## src/rtl/fc_pool_pkg.sv

```systemverilog
// Shared types and constant helpers for the pooled FC buffer writer.
package fc_pool_pkg;

  typedef enum logic {
    PoolMax = 1'b0,
    PoolAvg = 1'b1
  } pool_mode_e;

  typedef enum logic [1:0] {
    StIdle,
    StAccum,
    StEmit,
    StDone
  } pool_state_e;

  function automatic int unsigned ceil_div(int unsigned a, int unsigned b);
    return (a + b - 1) / b;
  endfunction

  function automatic int unsigned clog2(int unsigned v);
    int unsigned r;
    r = 0;
    for (int i = 0; i < 32; i++) begin
      if ((64'd1 << i) < {32'd0, v}) r = i + 1;
    end
    return r;
  endfunction

  // Counter width that stays legal when the count is 1.
  function automatic int unsigned cnt_w(int unsigned n);
    return (clog2(n) > 0) ? clog2(n) : 1;
  endfunction

endpackage

```

## src/rtl/fc_pool_lane.sv

```systemverilog
// One output column/channel accumulator: folds POOL pixels of a row into a
// running max or sum and presents the pooled result.
module fc_pool_lane
  import fc_pool_pkg::*;
#(
  parameter int unsigned DATA_WIDTH = 8,
  parameter int unsigned POOL       = 2
) (
  input  logic                            clk,
  input  logic                            rst,
  input  logic                            load,
  input  logic                            first,
  input  pool_mode_e                      mode,
  input  logic [POOL-1:0][DATA_WIDTH-1:0] pix,
  output logic [DATA_WIDTH-1:0]           result
);

  localparam int unsigned SH    = 2 * clog2(POOL);
  localparam int unsigned ACC_W = DATA_WIDTH + SH;

  logic signed [ACC_W-1:0] acc_q, acc_d;
  logic signed [ACC_W-1:0] row_max, row_sum, pix_ext;
  logic        [ACC_W-1:0] rnd;
  logic                    unused_rnd_lsb;

  always_comb begin
    pix_ext = '0;
    row_max = {{SH{pix[0][DATA_WIDTH-1]}}, pix[0]};
    row_sum = '0;
    for (int k = 0; k < int'(POOL); k++) begin
      pix_ext = {{SH{pix[k][DATA_WIDTH-1]}}, pix[k]};
      row_sum = row_sum + pix_ext;
      if (pix_ext > row_max) row_max = pix_ext;
    end

    acc_d = acc_q;
    if (load) begin
      if (mode == PoolMax) begin
        // Strict compare: an equal newcomer never replaces the held value.
        acc_d = (first || (row_max > acc_q)) ? row_max : acc_q;
      end else begin
        acc_d = first ? row_sum : acc_q + row_sum;
      end
    end
  end

  always_ff @(posedge clk) begin
    if (rst) acc_q <= '0;
    else     acc_q <= acc_d;
  end

  // Selecting bits above SH is the arithmetic shift; rounds half toward +inf.
  assign rnd            = acc_q + (ACC_W'(1) << (SH - 1));
  assign unused_rnd_lsb = ^rnd[SH-1:0];
  assign result         = (mode == PoolMax) ? acc_q[DATA_WIDTH-1:0] : rnd[SH +: DATA_WIDTH];

endmodule

```

## src/rtl/fc_pool_writer.sv

```systemverilog
// Pools conv output rows (max or rounded average) and writes the pooled pixels
// into a BATCH-banked FC buffer, stalling the input while each row is emitted.
module fc_pool_writer
  import fc_pool_pkg::*;
#(
  parameter int unsigned AF         = 3,
  parameter int unsigned BATCH      = 9,
  parameter int unsigned DATA_WIDTH = 8,
  parameter int unsigned C          = 512,
  parameter int unsigned W_IN       = 14,
  parameter int unsigned H_IN       = 14,
  parameter int unsigned POOL       = 2,
  parameter int unsigned ADDR_WIDTH = 32
) (
  input  logic                                        clk,
  input  logic                                        rst,
  input  logic                                        start,
  input  logic                                        mode,
  output logic                                        busy,
  output logic                                        done,
  input  logic                                        in_valid,
  output logic                                        in_ready,
  input  logic [W_IN-1:0][AF-1:0][DATA_WIDTH-1:0]     in_data,
  output logic [BATCH-1:0][AF-1:0]                    wr_en,
  output logic [BATCH-1:0][ADDR_WIDTH-1:0]            wr_addr,
  output logic [BATCH-1:0][AF-1:0][DATA_WIDTH-1:0]    wr_data
);

  localparam int unsigned G     = ceil_div(C, AF);
  localparam int unsigned W_OUT = W_IN / POOL;
  localparam int unsigned H_OUT = H_IN / POOL;
  localparam int unsigned BW    = cnt_w(BATCH);
  localparam int unsigned YW    = cnt_w(H_OUT);
  localparam int unsigned GW    = cnt_w(G);
  localparam int unsigned XW    = cnt_w(W_OUT);
  localparam int unsigned RW    = cnt_w(POOL);

  if (!(POOL == 2 || POOL == 4)) begin : g_bad_pool
    $error("fc_pool_writer: POOL must be 2 or 4");
  end
  if (W_IN == 0 || (W_IN % POOL) != 0) begin : g_bad_w
    $error("fc_pool_writer: W_IN must be a non-zero multiple of POOL");
  end
  if (H_IN == 0 || (H_IN % POOL) != 0) begin : g_bad_h
    $error("fc_pool_writer: H_IN must be a non-zero multiple of POOL");
  end
  if (AF == 0 || BATCH == 0 || C == 0 || DATA_WIDTH < 2 || ADDR_WIDTH == 0) begin : g_bad_dim
    $error("fc_pool_writer: AF, BATCH, C, ADDR_WIDTH must be non-zero, DATA_WIDTH >= 2");
  end

  pool_state_e state_q, state_d;
  pool_mode_e  mode_q, mode_d;
  logic [BW-1:0] batch_q, batch_d;
  logic [YW-1:0] oy_q, oy_d;
  logic [GW-1:0] g_q, g_d;
  logic [RW-1:0] r_q, r_d;
  logic [XW-1:0] ox_q, ox_d;

  logic lane_load, lane_first, emit;
  logic [ADDR_WIDTH-1:0] addr;
  logic [W_OUT-1:0][AF-1:0][DATA_WIDTH-1:0] lane_res;

  always_comb begin
    state_d    = state_q;
    mode_d     = mode_q;
    batch_d    = batch_q;
    oy_d       = oy_q;
    g_d        = g_q;
    r_d        = r_q;
    ox_d       = ox_q;
    busy       = 1'b0;
    done       = 1'b0;
    in_ready   = 1'b0;
    lane_load  = 1'b0;
    lane_first = 1'b0;
    emit       = 1'b0;
    unique case (state_q)
      StIdle: begin
        if (start) begin
          state_d = StAccum;
          mode_d  = pool_mode_e'(mode);
          batch_d = '0;
          oy_d    = '0;
          g_d     = '0;
          r_d     = '0;
          ox_d    = '0;
        end
      end
      StAccum: begin
        busy     = 1'b1;
        in_ready = 1'b1;
        if (in_valid) begin
          lane_load  = 1'b1;
          lane_first = (r_q == '0);
          if (r_q == RW'(POOL - 1)) begin
            r_d     = '0;
            ox_d    = '0;
            state_d = StEmit;
          end else begin
            r_d = r_q + 1'b1;
          end
        end
      end
      StEmit: begin
        busy = 1'b1;
        emit = 1'b1;
        if (ox_q == XW'(W_OUT - 1)) begin
          ox_d    = '0;
          state_d = StAccum;
          if (g_q == GW'(G - 1)) begin
            g_d = '0;
            if (oy_q == YW'(H_OUT - 1)) begin
              oy_d = '0;
              if (batch_q == BW'(BATCH - 1)) begin
                batch_d = '0;
                state_d = StDone;
              end else begin
                batch_d = batch_q + 1'b1;
              end
            end else begin
              oy_d = oy_q + 1'b1;
            end
          end else begin
            g_d = g_q + 1'b1;
          end
        end else begin
          ox_d = ox_q + 1'b1;
        end
      end
      StDone: begin
        done    = 1'b1;
        state_d = StIdle;
      end
      default: state_d = StIdle;
    endcase
  end

  always_ff @(posedge clk) begin
    if (rst) begin
      state_q <= StIdle;
      mode_q  <= PoolMax;
      batch_q <= '0;
      oy_q    <= '0;
      g_q     <= '0;
      r_q     <= '0;
      ox_q    <= '0;
    end else begin
      state_q <= state_d;
      mode_q  <= mode_d;
      batch_q <= batch_d;
      oy_q    <= oy_d;
      g_q     <= g_d;
      r_q     <= r_d;
      ox_q    <= ox_d;
    end
  end

  assign addr = ((ADDR_WIDTH'(oy_q) * ADDR_WIDTH'(G)) + ADDR_WIDTH'(g_q)) * ADDR_WIDTH'(W_OUT)
              + ADDR_WIDTH'(ox_q);

  // Only the bank of the current batch image sees the write; the rest stay 0.
  always_comb begin
    wr_en   = '0;
    wr_addr = '0;
    wr_data = '0;
    if (emit) begin
      for (int b = 0; b < int'(BATCH); b++) begin
        if (batch_q == BW'(b)) begin
          wr_en[b]   = '1;
          wr_addr[b] = addr;
          wr_data[b] = lane_res[ox_q];
        end
      end
    end
  end

  for (genvar ox = 0; ox < int'(W_OUT); ox++) begin : g_col
    for (genvar a = 0; a < int'(AF); a++) begin : g_ch
      logic [POOL-1:0][DATA_WIDTH-1:0] pix;
      for (genvar k = 0; k < int'(POOL); k++) begin : g_pix
        assign pix[k] = in_data[ox*POOL+k][a];
      end
      fc_pool_lane #(
        .DATA_WIDTH(DATA_WIDTH),
        .POOL      (POOL)
      ) u_lane (
        .clk   (clk),
        .rst   (rst),
        .load  (lane_load),
        .first (lane_first),
        .mode  (mode_q),
        .pix   (pix),
        .result(lane_res[ox][a])
      );
    end
  end

endmodule

```

## config.mk

```make
export PLATFORM = ihp-sg13g2
export DESIGN_NAME = fc_pool_writer
export DESIGN_NICKNAME = d
export VERILOG_FILES = /design/src/rtl/fc_pool_pkg.sv /design/src/rtl/fc_pool_lane.sv /design/src/rtl/fc_pool_writer.sv
export SDC_FILE = /design/constraint.sdc
export NUM_CORES = 2
export LEC_CHECK = 0
export ABC_AREA = 1
export ABC_CLOCK_PERIOD_IN_PS = 3600
export BUFFER_PORTS_ARGS = -buffer_cell sg13g2_buf_1
export CAP_MARGIN = 20
export CORE_MARGIN = 25
export CORE_UTILIZATION = 40
export CTS_CLUSTER_SIZE = 6
export DETAILED_ROUTE_END_ITERATION = 7
export PLACE_DENSITY = 0.58
export SLEW_MARGIN = 25
export SYNTH_ARGS = -nofsm -noshare
export SYNTH_HDL_FRONTEND = slang
export SYNTH_HIERARCHICAL = 1
export SYNTH_SLANG_ARGS = --single-unit
```

## constraint.sdc

```tcl
create_clock -name clk -period 3.6 [get_ports clk]
set_clock_uncertainty 0.15 [all_clocks]
set_input_delay 0.18 -clock clk [delete_from_list [all_inputs] [get_ports clk]]
set_output_delay 0.18 -clock clk [all_outputs]
set_load 0.005 [all_outputs]
```

## ihp-sg13g2_excerpts/config.mk

```make
# From ihp-sg13g2/config.mk (excerpt)
# A value set with ?= is a default, which the design's own settings replace.
export DONT_USE_CELLS += \
sg13g2_lgcp_1 \
sg13g2_sighold \
sg13g2_slgcp_1 \
sg13g2_dfrbp_2
export MIN_ROUTING_LAYER    ?= Metal2
export MAX_ROUTING_LAYER    ?= Metal5
```

## ihp-sg13g2_excerpts/tech.lef

```lef
# From ihp-sg13g2/lef/sg13g2_tech.lef (excerpt)
LAYER Metal2
  TYPE ROUTING ;
  DIRECTION VERTICAL ;
  PITCH 0.48 ;
  WIDTH 0.20 ;
END Metal2
LAYER Metal3
  TYPE ROUTING ;
  DIRECTION HORIZONTAL ;
  PITCH 0.42 ;
  WIDTH 0.20 ;
END Metal3
LAYER Metal4
  TYPE ROUTING ;
  DIRECTION VERTICAL ;
  PITCH 0.48 ;
  WIDTH 0.20 ;
END Metal4
LAYER Metal5
  TYPE ROUTING ;
  DIRECTION HORIZONTAL ;
  PITCH 0.42 ;
  WIDTH 0.20 ;
END Metal5
# From ihp-sg13g2/lef/sg13g2_stdcell.lef (excerpt)
SITE CoreSite
  CLASS CORE ;
  SIZE 0.48 BY 3.78 ;
END CoreSite
```

## ihp-sg13g2_excerpts/setRC.tcl

```tcl
# From ihp-sg13g2/setRC.tcl (excerpt)
# Resistance in kohm and capacitance in pF, per um of wire. Final timing uses extracted values instead.
set_layer_rc -layer Metal2 -resistance 2.53519E-03 -capacitance 1.69121E-04
set_layer_rc -layer Metal3 -resistance 1.54329E-03 -capacitance 1.82832E-04
set_layer_rc -layer Metal4 -resistance 6.31424E-04 -capacitance 1.66454E-04
set_layer_rc -layer Metal5 -resistance 6.84051E-04 -capacitance 8.57431E-05
set_wire_rc -signal -resistance 2.07259E-03 -capacitance 1.73072E-04
set_wire_rc -clock -resistance 2.48603E-03 -capacitance 1.44812E-04
```

## ihp-sg13g2_excerpts/cells.lib

```liberty
/* Parts of the Liberty data used for synthesis and timing (excerpt, values as in the source).
   Cells: for some kinds of gate, the type with the most total area after synthesis. Some cells of
   the worst setup path after synthesis are included. Some of that path's arcs have their delay
   table, in full. Where several tables fit an arc's edges, the slowest sets its delay; tables that
   set no delay on this path are left out. Further tables are examples, with their first few index
   points only. Other cells, attributes and tables are omitted. */
/* ihp-sg13g2/lib/sg13g2_stdcell_typ_1p20V_25C.lib */
library (sg13g2_stdcell_typ_1p20V_25C) {
  delay_model : table_lookup;
  capacitive_load_unit (1,pf);
  leakage_power_unit : "1pW";
  time_unit : "1ns";
  voltage_unit : "1V";
  nom_temperature : 25;
  nom_voltage : 1.2;
  operating_conditions (sg13g2_stdcell_typ_1p20V_25C) {
    process : 1;
    temperature : 25;
    voltage : 1.2;
  }
  power_lut_template (POWER_7x7ds1) {
    variable_1 : input_transition_time;
    variable_2 : total_output_net_capacitance;
  }
  lu_table_template (TIMING_DELAY_7x7ds1) {
    variable_1 : input_net_transition;
    variable_2 : total_output_net_capacitance;
  }
  power_lut_template (passive_POWER_7x1ds1) {
    variable_1 : input_transition_time;
  }
  cell (sg13g2_a22oi_1) {
    area : 10.8486;
    pin (Y) {
      direction : "output";
      function : "!((A1*A2)+(B1*B2))";
      timing () {
        related_pin : "A2";
        timing_sense : negative_unate;
        timing_type : combinational;
        when : "(A1 * B1)";
        cell_rise (TIMING_DELAY_7x7ds1) {
          index_1 ("0.0186, 0.0966, 0.174, 0.3294, 0.6408, 1.263, 2.5074");
          index_2 ("0.001, 0.0234, 0.039, 0.0648, 0.108, 0.18, 0.3");
          values ( \
            "0.0613914, 0.19217, 0.281642, 0.430346, 0.678371, 1.09188, 1.78201", \
            "0.0914372, 0.225951, 0.315976, 0.46448, 0.713476, 1.12657, 1.81727", \
            "0.110246, 0.254308, 0.345001, 0.493732, 0.742196, 1.15669, 1.84546", \
            "0.135567, 0.304329, 0.400462, 0.552075, 0.801306, 1.21529, 1.90483", \
            "0.166234, 0.383976, 0.495571, 0.660718, 0.918833, 1.33579, 2.02576", \
            "0.19977, 0.497113, 0.636707, 0.833165, 1.12242, 1.56313, 2.26241", \
            "0.24372, 0.647254, 0.836079, 1.09066, 1.4424, 1.95054, 2.70573" \
          );
        }
      }
    }
    pin (A1) {
      direction : "input";
      capacitance : 0.00310361;
      rise_capacitance : 0.00308057;
      fall_capacitance : 0.00312665;
    }
    pin (A2) {
      direction : "input";
      capacitance : 0.00309569;
      rise_capacitance : 0.00314706;
      fall_capacitance : 0.00304433;
    }
    pin (B1) {
      direction : "input";
      capacitance : 0.00303787;
      rise_capacitance : 0.00317505;
      fall_capacitance : 0.0029007;
    }
    pin (B2) {
      direction : "input";
      capacitance : 0.00301539;
      rise_capacitance : 0.00307879;
      fall_capacitance : 0.002952;
    }
  }
  cell (sg13g2_dfrbpq_1) {
    area : 48.9888;
    cell_leakage_power : 510.516;
    pin (Q) {
      direction : "output";
      function : "IQ";
      timing () {
        related_pin : "CLK";
        timing_sense : non_unate;
        timing_type : rising_edge;
        cell_rise (TIMING_DELAY_7x7ds1) {
          index_1 ("0.0186, 0.0966, 0.174, 0.3294, 0.6408, 1.263, 2.5074");
          index_2 ("0.001, 0.0234, 0.039, 0.0648, 0.108, 0.18, 0.3");
          values ( \
            "0.156312, 0.221556, 0.264872, 0.336742, 0.456284, 0.655461, 0.98727", \
            "0.193883, 0.259702, 0.303134, 0.374646, 0.494267, 0.693571, 1.02603", \
            "0.219552, 0.28525, 0.328671, 0.400172, 0.519756, 0.718981, 1.05283", \
            "0.258003, 0.323679, 0.367198, 0.438686, 0.558207, 0.75734, 1.0894", \
            "0.313349, 0.378983, 0.422406, 0.494019, 0.613563, 0.812697, 1.14462", \
            "0.389671, 0.455303, 0.498808, 0.570266, 0.689911, 0.889149, 1.22102", \
            "0.492522, 0.55849, 0.601935, 0.673454, 0.793027, 0.992345, 1.32417" \
          );
        }
      }
    }
    pin (CLK) {
      direction : "input";
      capacitance : 0.00276968;
      rise_capacitance : 0.00296935;
      fall_capacitance : 0.00253673;
      internal_power () {
        rise_power (passive_POWER_7x1ds1) {
          index_1 ("0.0186, 0.0966, 0.174");
          values ( \
            "0.0110468, 0.0106605, 0.0106869" \
          );
        }
      }
    }
    pin (D) {
      direction : "input";
      capacitance : 0.00141962;
      rise_capacitance : 0.00140953;
      fall_capacitance : 0.00142972;
    }
    pin (RESET_B) {
      direction : "input";
      capacitance : 0.00508666;
      rise_capacitance : 0.00509659;
      fall_capacitance : 0.00507838;
    }
    ff (IQ,IQN) {
      clear : "RESET_B'";
      clocked_on : "CLK";
      next_state : "D";
    }
  }
  cell (sg13g2_nand2_1) {
    area : 7.2576;
    cell_leakage_power : 81.2456;
    pin (Y) {
      direction : "output";
      function : "!(A*B)";
      internal_power () {
        related_pin : "B";
        rise_power (POWER_7x7ds1) {
          index_1 ("0.0186, 0.0966, 0.174");
          index_2 ("0.001, 0.0234");
          values ( \
            "0.00191815, 0.00206323", \
            "0.00176814, 0.00192937", \
            "0.00188254, 0.00186873" \
          );
        }
      }
    }
    pin (A) {
      direction : "input";
      capacitance : 0.00288593;
      rise_capacitance : 0.00292764;
      fall_capacitance : 0.00284422;
    }
    pin (B) {
      direction : "input";
      capacitance : 0.00297812;
      rise_capacitance : 0.00309603;
      fall_capacitance : 0.0028602;
    }
  }
  cell (sg13g2_nor2_1) {
    area : 7.2576;
    cell_leakage_power : 82.9235;
    pin (Y) {
      direction : "output";
      function : "!(A+B)";
      timing () {
        related_pin : "B";
        timing_sense : negative_unate;
        timing_type : combinational;
        cell_fall (TIMING_DELAY_7x7ds1) {
          index_1 ("0.0186, 0.0966, 0.174, 0.3294, 0.6408, 1.263, 2.5074");
          index_2 ("0.001, 0.0234, 0.039, 0.0648, 0.108, 0.18, 0.3");
          values ( \
            "0.0219387, 0.0737406, 0.108211, 0.165142, 0.260506, 0.419373, 0.68405", \
            "0.0431965, 0.119781, 0.157191, 0.215366, 0.310773, 0.469518, 0.734276", \
            "0.0545436, 0.154157, 0.198188, 0.261703, 0.359724, 0.518755, 0.783124", \
            "0.0688692, 0.205559, 0.262306, 0.339533, 0.449556, 0.615191, 0.880689", \
            "0.0873237, 0.280785, 0.358076, 0.459941, 0.597672, 0.790102, 1.0737", \
            "0.10902, 0.384406, 0.495475, 0.63532, 0.822689, 1.06863, 1.40788", \
            "0.131103, 0.515321, 0.67762, 0.882984, 1.14255, 1.48329, 1.92656" \
          );
        }
      }
    }
    pin (A) {
      direction : "input";
      capacitance : 0.00304068;
      rise_capacitance : 0.00301218;
      fall_capacitance : 0.00306918;
    }
    pin (B) {
      direction : "input";
      capacitance : 0.00291906;
      rise_capacitance : 0.00299277;
      fall_capacitance : 0.00284534;
    }
  }
}
```

# Word level (Yosys, flattened, before mapping)
# Cells that the tools add are included.
# word_totals
regBits	232
out_inout_bits	534
elab_cells	416
# op_classes
n_bitwise	1
order_cmp	43
n_reduce_logical	76
addsub	70
eq_ne	20
n_mux	176
mul	2
# op_table
operator	n
2-to-1 mux 10 bit	84
2-to-1 mux 272 bit	1
2-to-1 mux 24 bit	10
2-to-1 mux 216 bit	1
adder 10 bit	21
adder 10 x 3 -> 10 bit, second input constant	21
> comparator 10 bit	21
2-to-1 mux 8 bit	24
adder 8 x 8 -> 9 bit	21
> comparator 8 bit	21
2-to-1 mux 16 bit	9
binary-select mux 24 bit (select 3 bit)	1
2-to-1 mux 3 bit	16
nonzero test 2 bit	23
AND reduction 2 bit	22
2-to-1 mux 27 bit	1
logical OR 1 bit	21
2-to-1 mux 4 bit	5
adder 15 x 3 -> 16 bit	1
equality test 4 x 3 -> 1 bit, second input constant	4
case mux 8 bit (2 select lines)	1
multiplier 12 x 3 -> 15 bit, second input constant	1
2-to-1 mux 2 bit	7
adder 11 x 8 -> 12 bit	1
28 further kinds	50

# Logic depth before layout (Yosys ltp)
# depth
ltp_word	6
ltp_mapped	34
depth_no_buf	33

# By module
# The synthesis kept the hierarchy.
# by_module_without_submodules
module	cells_each	area_per_inst_um2	n_inst	seq_area_each_um2
fc_pool_lane	322	3334.6	21	489.9
fc_pool_writer	1266	11660.3	1	1077.8

# Worst setup path after synthesis
# Ideal clock, no wire load.
# synth_path
kind	register to register
from	register state_q[0]
to	register g_col[0].g_ch[0].u_lane.acc_q[0]
n_path_buf	0
stages_incl_launch_ff	11
period_less_slack_ns	3.264
arrival_ns	2.985
setup_time_ns	0.129
slack_ns	0.336
path_cell_list	dfrbpq_1 -> inv_1 -> nor2_1 -> inv_1 -> nor3_1 -> inv_1 -> a21oi_1 -> nor2_1 -> a22oi_1 -> nor2b_2 -> nor3_2
# synth_between
elab_chain_cells	5
elab_cells_between_ends	8
cone_classes	1 x eq/ne; 4 x mux; 3 x reduce/logical
# synth_rtl
item	line_no	rtl
start: declaration	fc_pool_writer.sv:51	pool_state_e state_q, state_d;
start signal: assignment	fc_pool_writer.sv:140	state_q <= StIdle;
start signal: assignment	fc_pool_writer.sv:148	state_q <= state_d;
equality test 2 x 1 -> 1 bit (*)	fc_pool_writer.sv:77	unique case (state_q)
2-to-1 mux 1 bit (*)	fc_pool_writer.sv:77	
net lane_first	fc_pool_writer.sv:59	logic lane_load, lane_first, emit;
logical OR 1 bit	fc_pool_lane.sv:40	acc_d = (first || (row_max > acc_q)) ? row_max : acc_q;
nonzero test 2 bit (no line)	--	
AND reduction 2 bit (no line)	--	
end signal: assignment	fc_pool_lane.sv:48	if (rst) acc_q <= '0;
end signal: assignment	fc_pool_lane.sv:49	else acc_q <= acc_d;
end: declaration	fc_pool_lane.sv:21	logic signed [ACC_W-1:0] acc_q, acc_d;
# Mark *: on every way through the listed nets, which the timed path passes. The rest lies on a longest branch.
# A chain may end at the register's enable or synchronous reset.

# Use of the excerpt's cells after synthesis
# synth_cell_usage
cell	n	total_area_um2
dfrbpq_1	232	11365.4
nand2_1	1507	10937.2
nor2_1	872	6328.6
a22oi_1	190	2061.2
other types (31)	5227	50993.7
total	8028	81686.2

# Cell delays on the worst setup path before layout
# Ideal clock, no wire load.
# synth_path_start
kind	register to register
launch_clk_at_ns	0.0000
# synth_path_arcs
cell	arc	edges	input_slew_ns	fanout	load_pF	arc_delay_ns	out_arrival_ns
dfrbpq_1	CLK -> Q	rise -> rise	0.0000	5	0.0150	0.1882	0.1882
inv_1	A -> Y	rise -> fall	0.0711	2	0.0058	0.0480	0.2362
nor2_1	B -> Y	fall -> rise	0.0339	3	0.0109	0.0997	0.3359
inv_1	A -> Y	rise -> fall	0.1091	4	0.0111	0.0783	0.4142
nor3_1	C -> Y	fall -> rise	0.0562	64	0.1752	1.5983	2.0124
inv_1	A -> Y	rise -> fall	2.1528	10	0.0294	0.5357	2.5481
a21oi_1	A2 -> Y	fall -> rise	0.4598	1	0.0030	0.1512	2.6993
nor2_1	B -> Y	rise -> fall	0.1019	1	0.0030	0.0511	2.7504
a22oi_1	A2 -> Y	fall -> rise	0.0368	1	0.0027	0.0785	2.8289
nor2b_2	B_N -> Y	rise -> rise	0.0745	1	0.0058	0.1199	2.9488
nor3_2	B -> Y	rise -> fall	0.0458	1	0.0014	0.0360	2.9848
# synth_path_end
arrival_ns	2.9848
required_ns	3.3211
slack_ns	0.3363

==> flow_summary.json <==
{
  "run_status": "finished, final reports clean",
  "combPwrFrac": 0.579,
  "ir_drop_v": 0.0161,
  "synth.distinct_cells": 35,
  "crit_family": "simple AND/OR/NAND/NOR gates",
  "vias": 51800,
  "grt_usage": 0.117,
  "power.internal_uw": 9980,
  "cts_tree": "done",
  "dp_hpwl_mm": 208,
  "clkTransAtPathRegs_ps": 20,
  "clk_path_buf_depth": 3,
  "start_kind": "register",
  "slew_headroom": 0.523,
  "power.switching_uw": 8430,
  "ys_top_cells_by_area": "dfrbpq_1 14%, nand2_1 13%, nand3_1 8.0%, nor2_1 7.7%, nand2_2 7.5%",
  "antenna_found_initial": 0,
  "dp.cells": 9103,
  "antenna_cells": 0,
  "routed_wl_mm": 240,
  "yosysTopAreaCellShare": 0.139,
  "yosysSeqAreaShare": 0.139,
  "via_per_inst": 5.64,
  "yosysMostFrequentCell": "nand2_1",
  "num_rows": 119,
  "cpMostUsedCell": "nand2_2",
  "crit_path_end_kind": "primary output",
  "first_pass_iters": 5,
  "critPathMaxStageDelay_ps": 220,
  "clk_latency_ps": 290,
  "yosysWarnings": 24,
  "drt_iter0_markers": 2739,
  "worst_pin_slew_ps": 1190,
  "cts_max_level": 3,
  "fmax_ghz": 0.293,
  "synthesis.area_mm2": 0.0817,
  "ios": 875,
  "wl_per_cell_um": 26.1,
  "drv_fanout": 0,
  "start_util": 0.403,
  "finalHoldViolCount": 0,
  "ys.flop_type": "dfrbpq_1",
  "grt_overflow_total": 0,
  "drtAntennaViolNets": 0,
  "die-area_mm2": 0.252,
  "synth_seq_cells": 232,
  "power_density_mw_per_mm2": 201,
  "crit_arrival_ps": 3090,
  "finalNonFillerCells": 9186,
  "postSynthCellCount": 8028,
  "setup_violations": 0,
  "cts_buffers": 48,
  "avgSynthCellArea_um2": 10.2,
  "required_ps": 3270,
  "final_util": 0.451,
  "synth_top_area_cell": "dfrbpq_1",
  "die_y_um": 502,
  "clockRootBuffer": "buf_16",
  "grt_pass1_vias": 50500,
  "grt_max_degree": 9,
  "drive_gt1_frac": 0.163,
  "drc_errors": 0,
  "nWellTaps": 0,
  "synth_common_cells": "1507 x nand2_1, 898 x inv_1, 872 x nor2_1, 716 x nand3_1, 566 x nand2_2",
  "path_class": "register to primary output",
  "switching_share": 0.458,
  "finalMaxSlewViolations": 0,
  "sequentialPowerShare": 0.257,
  "min_path_type": "primary input to register",
  "area_growth_pct": 12.1,
  "cts.sinks": 232,
  "grt_pass1_wl_mm": 352,
  "path_buf_inv": 3,
  "clockPowerShare": 0.164,
  "timing.final.crit_share": 0.949,
  "port-buffer-count": 712,
  "cp_slowest_cell": "o21ai_1",
  "path_max_fanout": 8,
  "fillers": 13500,
  "gp_congestion": 0.599,
  "core_area_mm2": 0.203,
  "p_leak_uw": 7.21,
  "die_x_um": 502,
  "fin_nets": 9527,
  "period_minus_slack_ps": 3420,
  "maxCapViolCount": 0
}
-- metrics by stage --
step | TNS (ps) | instance area, um^2 | power, uW | hold WS [ps] | setup WS, ps
after global placement | 0 | 89000 | 15100 | 170 | 308
after floorplan | 0 | 84400 | 12400 | 129 | 336
after detailed placement | 0 | 89000 | 15300 | 173 | 305
after CTS | 0 | 91300 | 18300 | 75.2 | 5.70
final | 0 | 91600 | 18400 | 155 | 185
after global routing | -2000 | 91600 | 19800 | 114 | -98.5
-- state kept, by name, indices dropped and copies added, names as in the netlist --
signal	flops
g_col.g_ch.u_lane/acc_q	210
g_q	8
batch_q	4
ox_q	3
oy_q	3
state_q	2
mode_q	1
r_q	1
-- cell type report --
cell class              count  area [um^2]  area share
clock buffers              49         2220      0.0243
clock inverters             1         7.26   0.0000792
inverters                 983         5510      0.0601
multi-input cells        6390        61200       0.668
flip-flops and latches    232        11400       0.124
tie cells                 394         2860      0.0312
repair buffers           1137         8420      0.0919
-- path summary, 6_finish.rpt --
check | slack, ps | depth (start not counted) | from | to
worst max-delay path | 180 | 27 | oy_q[1] | wr_addr[141]
worst min-delay path | 150 | 7 | start | state_q[1]
worst max register to register | 1230 | 14 | state_q[0] | g_col[3].g_ch[2].u_lane/acc_q[0]
worst min register to register | 180 | 2 | batch_q[3] | batch_q[3]
-- power groups by stage --
stage / Sequential (uW) / Combinational, uW / Clock, uW
floorplan: 4570 / 7850 / 0
global placement: 4750 / 10400 / 0
detailed placement: 4760 / 10500 / 0
CTS: 4730 / 10600 / 3040
global route: 4800 / 11800 / 3150
finish: 4730 / 10700 / 3020
-- per-layer routing --
| layer | share of wire | track usage | routed length (um) | vias up |
|---|---|---|---|---|
| Metal5 | 0.00013 | 0 | 31 | - |
| Metal4 | 0.031 | 0.000790 | 7460 | 10 |
| Metal3 | 0.46 | 0.202 | 111000 | 1092 |
| Metal2 | 0.50 | 0.274 | 121000 | 23200 |
| Metal1 | - | - | - | 27500 |
-- cells by family (layout without fill, tap and decap cells) --
logic type,count (synthesis),in the layout,share of synthesized area
mux,27,27,0.00600
xor+xnor,528,528,0.0938
flops,232,232,0.139
simple gates,4666,4666,0.508
buf+inv,1383,2170,0.110
compound gates,1169,1169,0.141
other cells,23,394,0.00204
-- tightest hold or removal path: stages --
cell	delay (ps)
buf_1	50
inv_1	70
nand3_1	90
nand2_1	60
inv_1	50
nand2_1	40
a21oi_1	30
-- what timing repair did --
action                     4_1_cts  5_1_grt
hold buffers                     2        0
setup endpoints to repair       16       51
setup buffers                    2       29
gates cloned                     0        0
resized for setup                1       24
pin swaps                        2       30
hold endpoints to repair         2        0
-- cell usage in the layout, fill, tap and decap left out, drive strengths merged --
cell type	n
inv	984
nor2	1240
o21ai	503
tielo	162
nand4	21
tiehi	232
nor3	271
dlygate4sd3	2
nor2b	148
nor4	4
nand3	716
a22oi	190
xnor2	369
nand2	2073
or2	2
nand2b	168
buf	1184
dfrbpq	232
a21o	8
nand3b	1
mux2	27
a221oi	29
a21oi	439
and2	22
xor2	159
No activity file was read; power rests on OpenSTA's default activity.
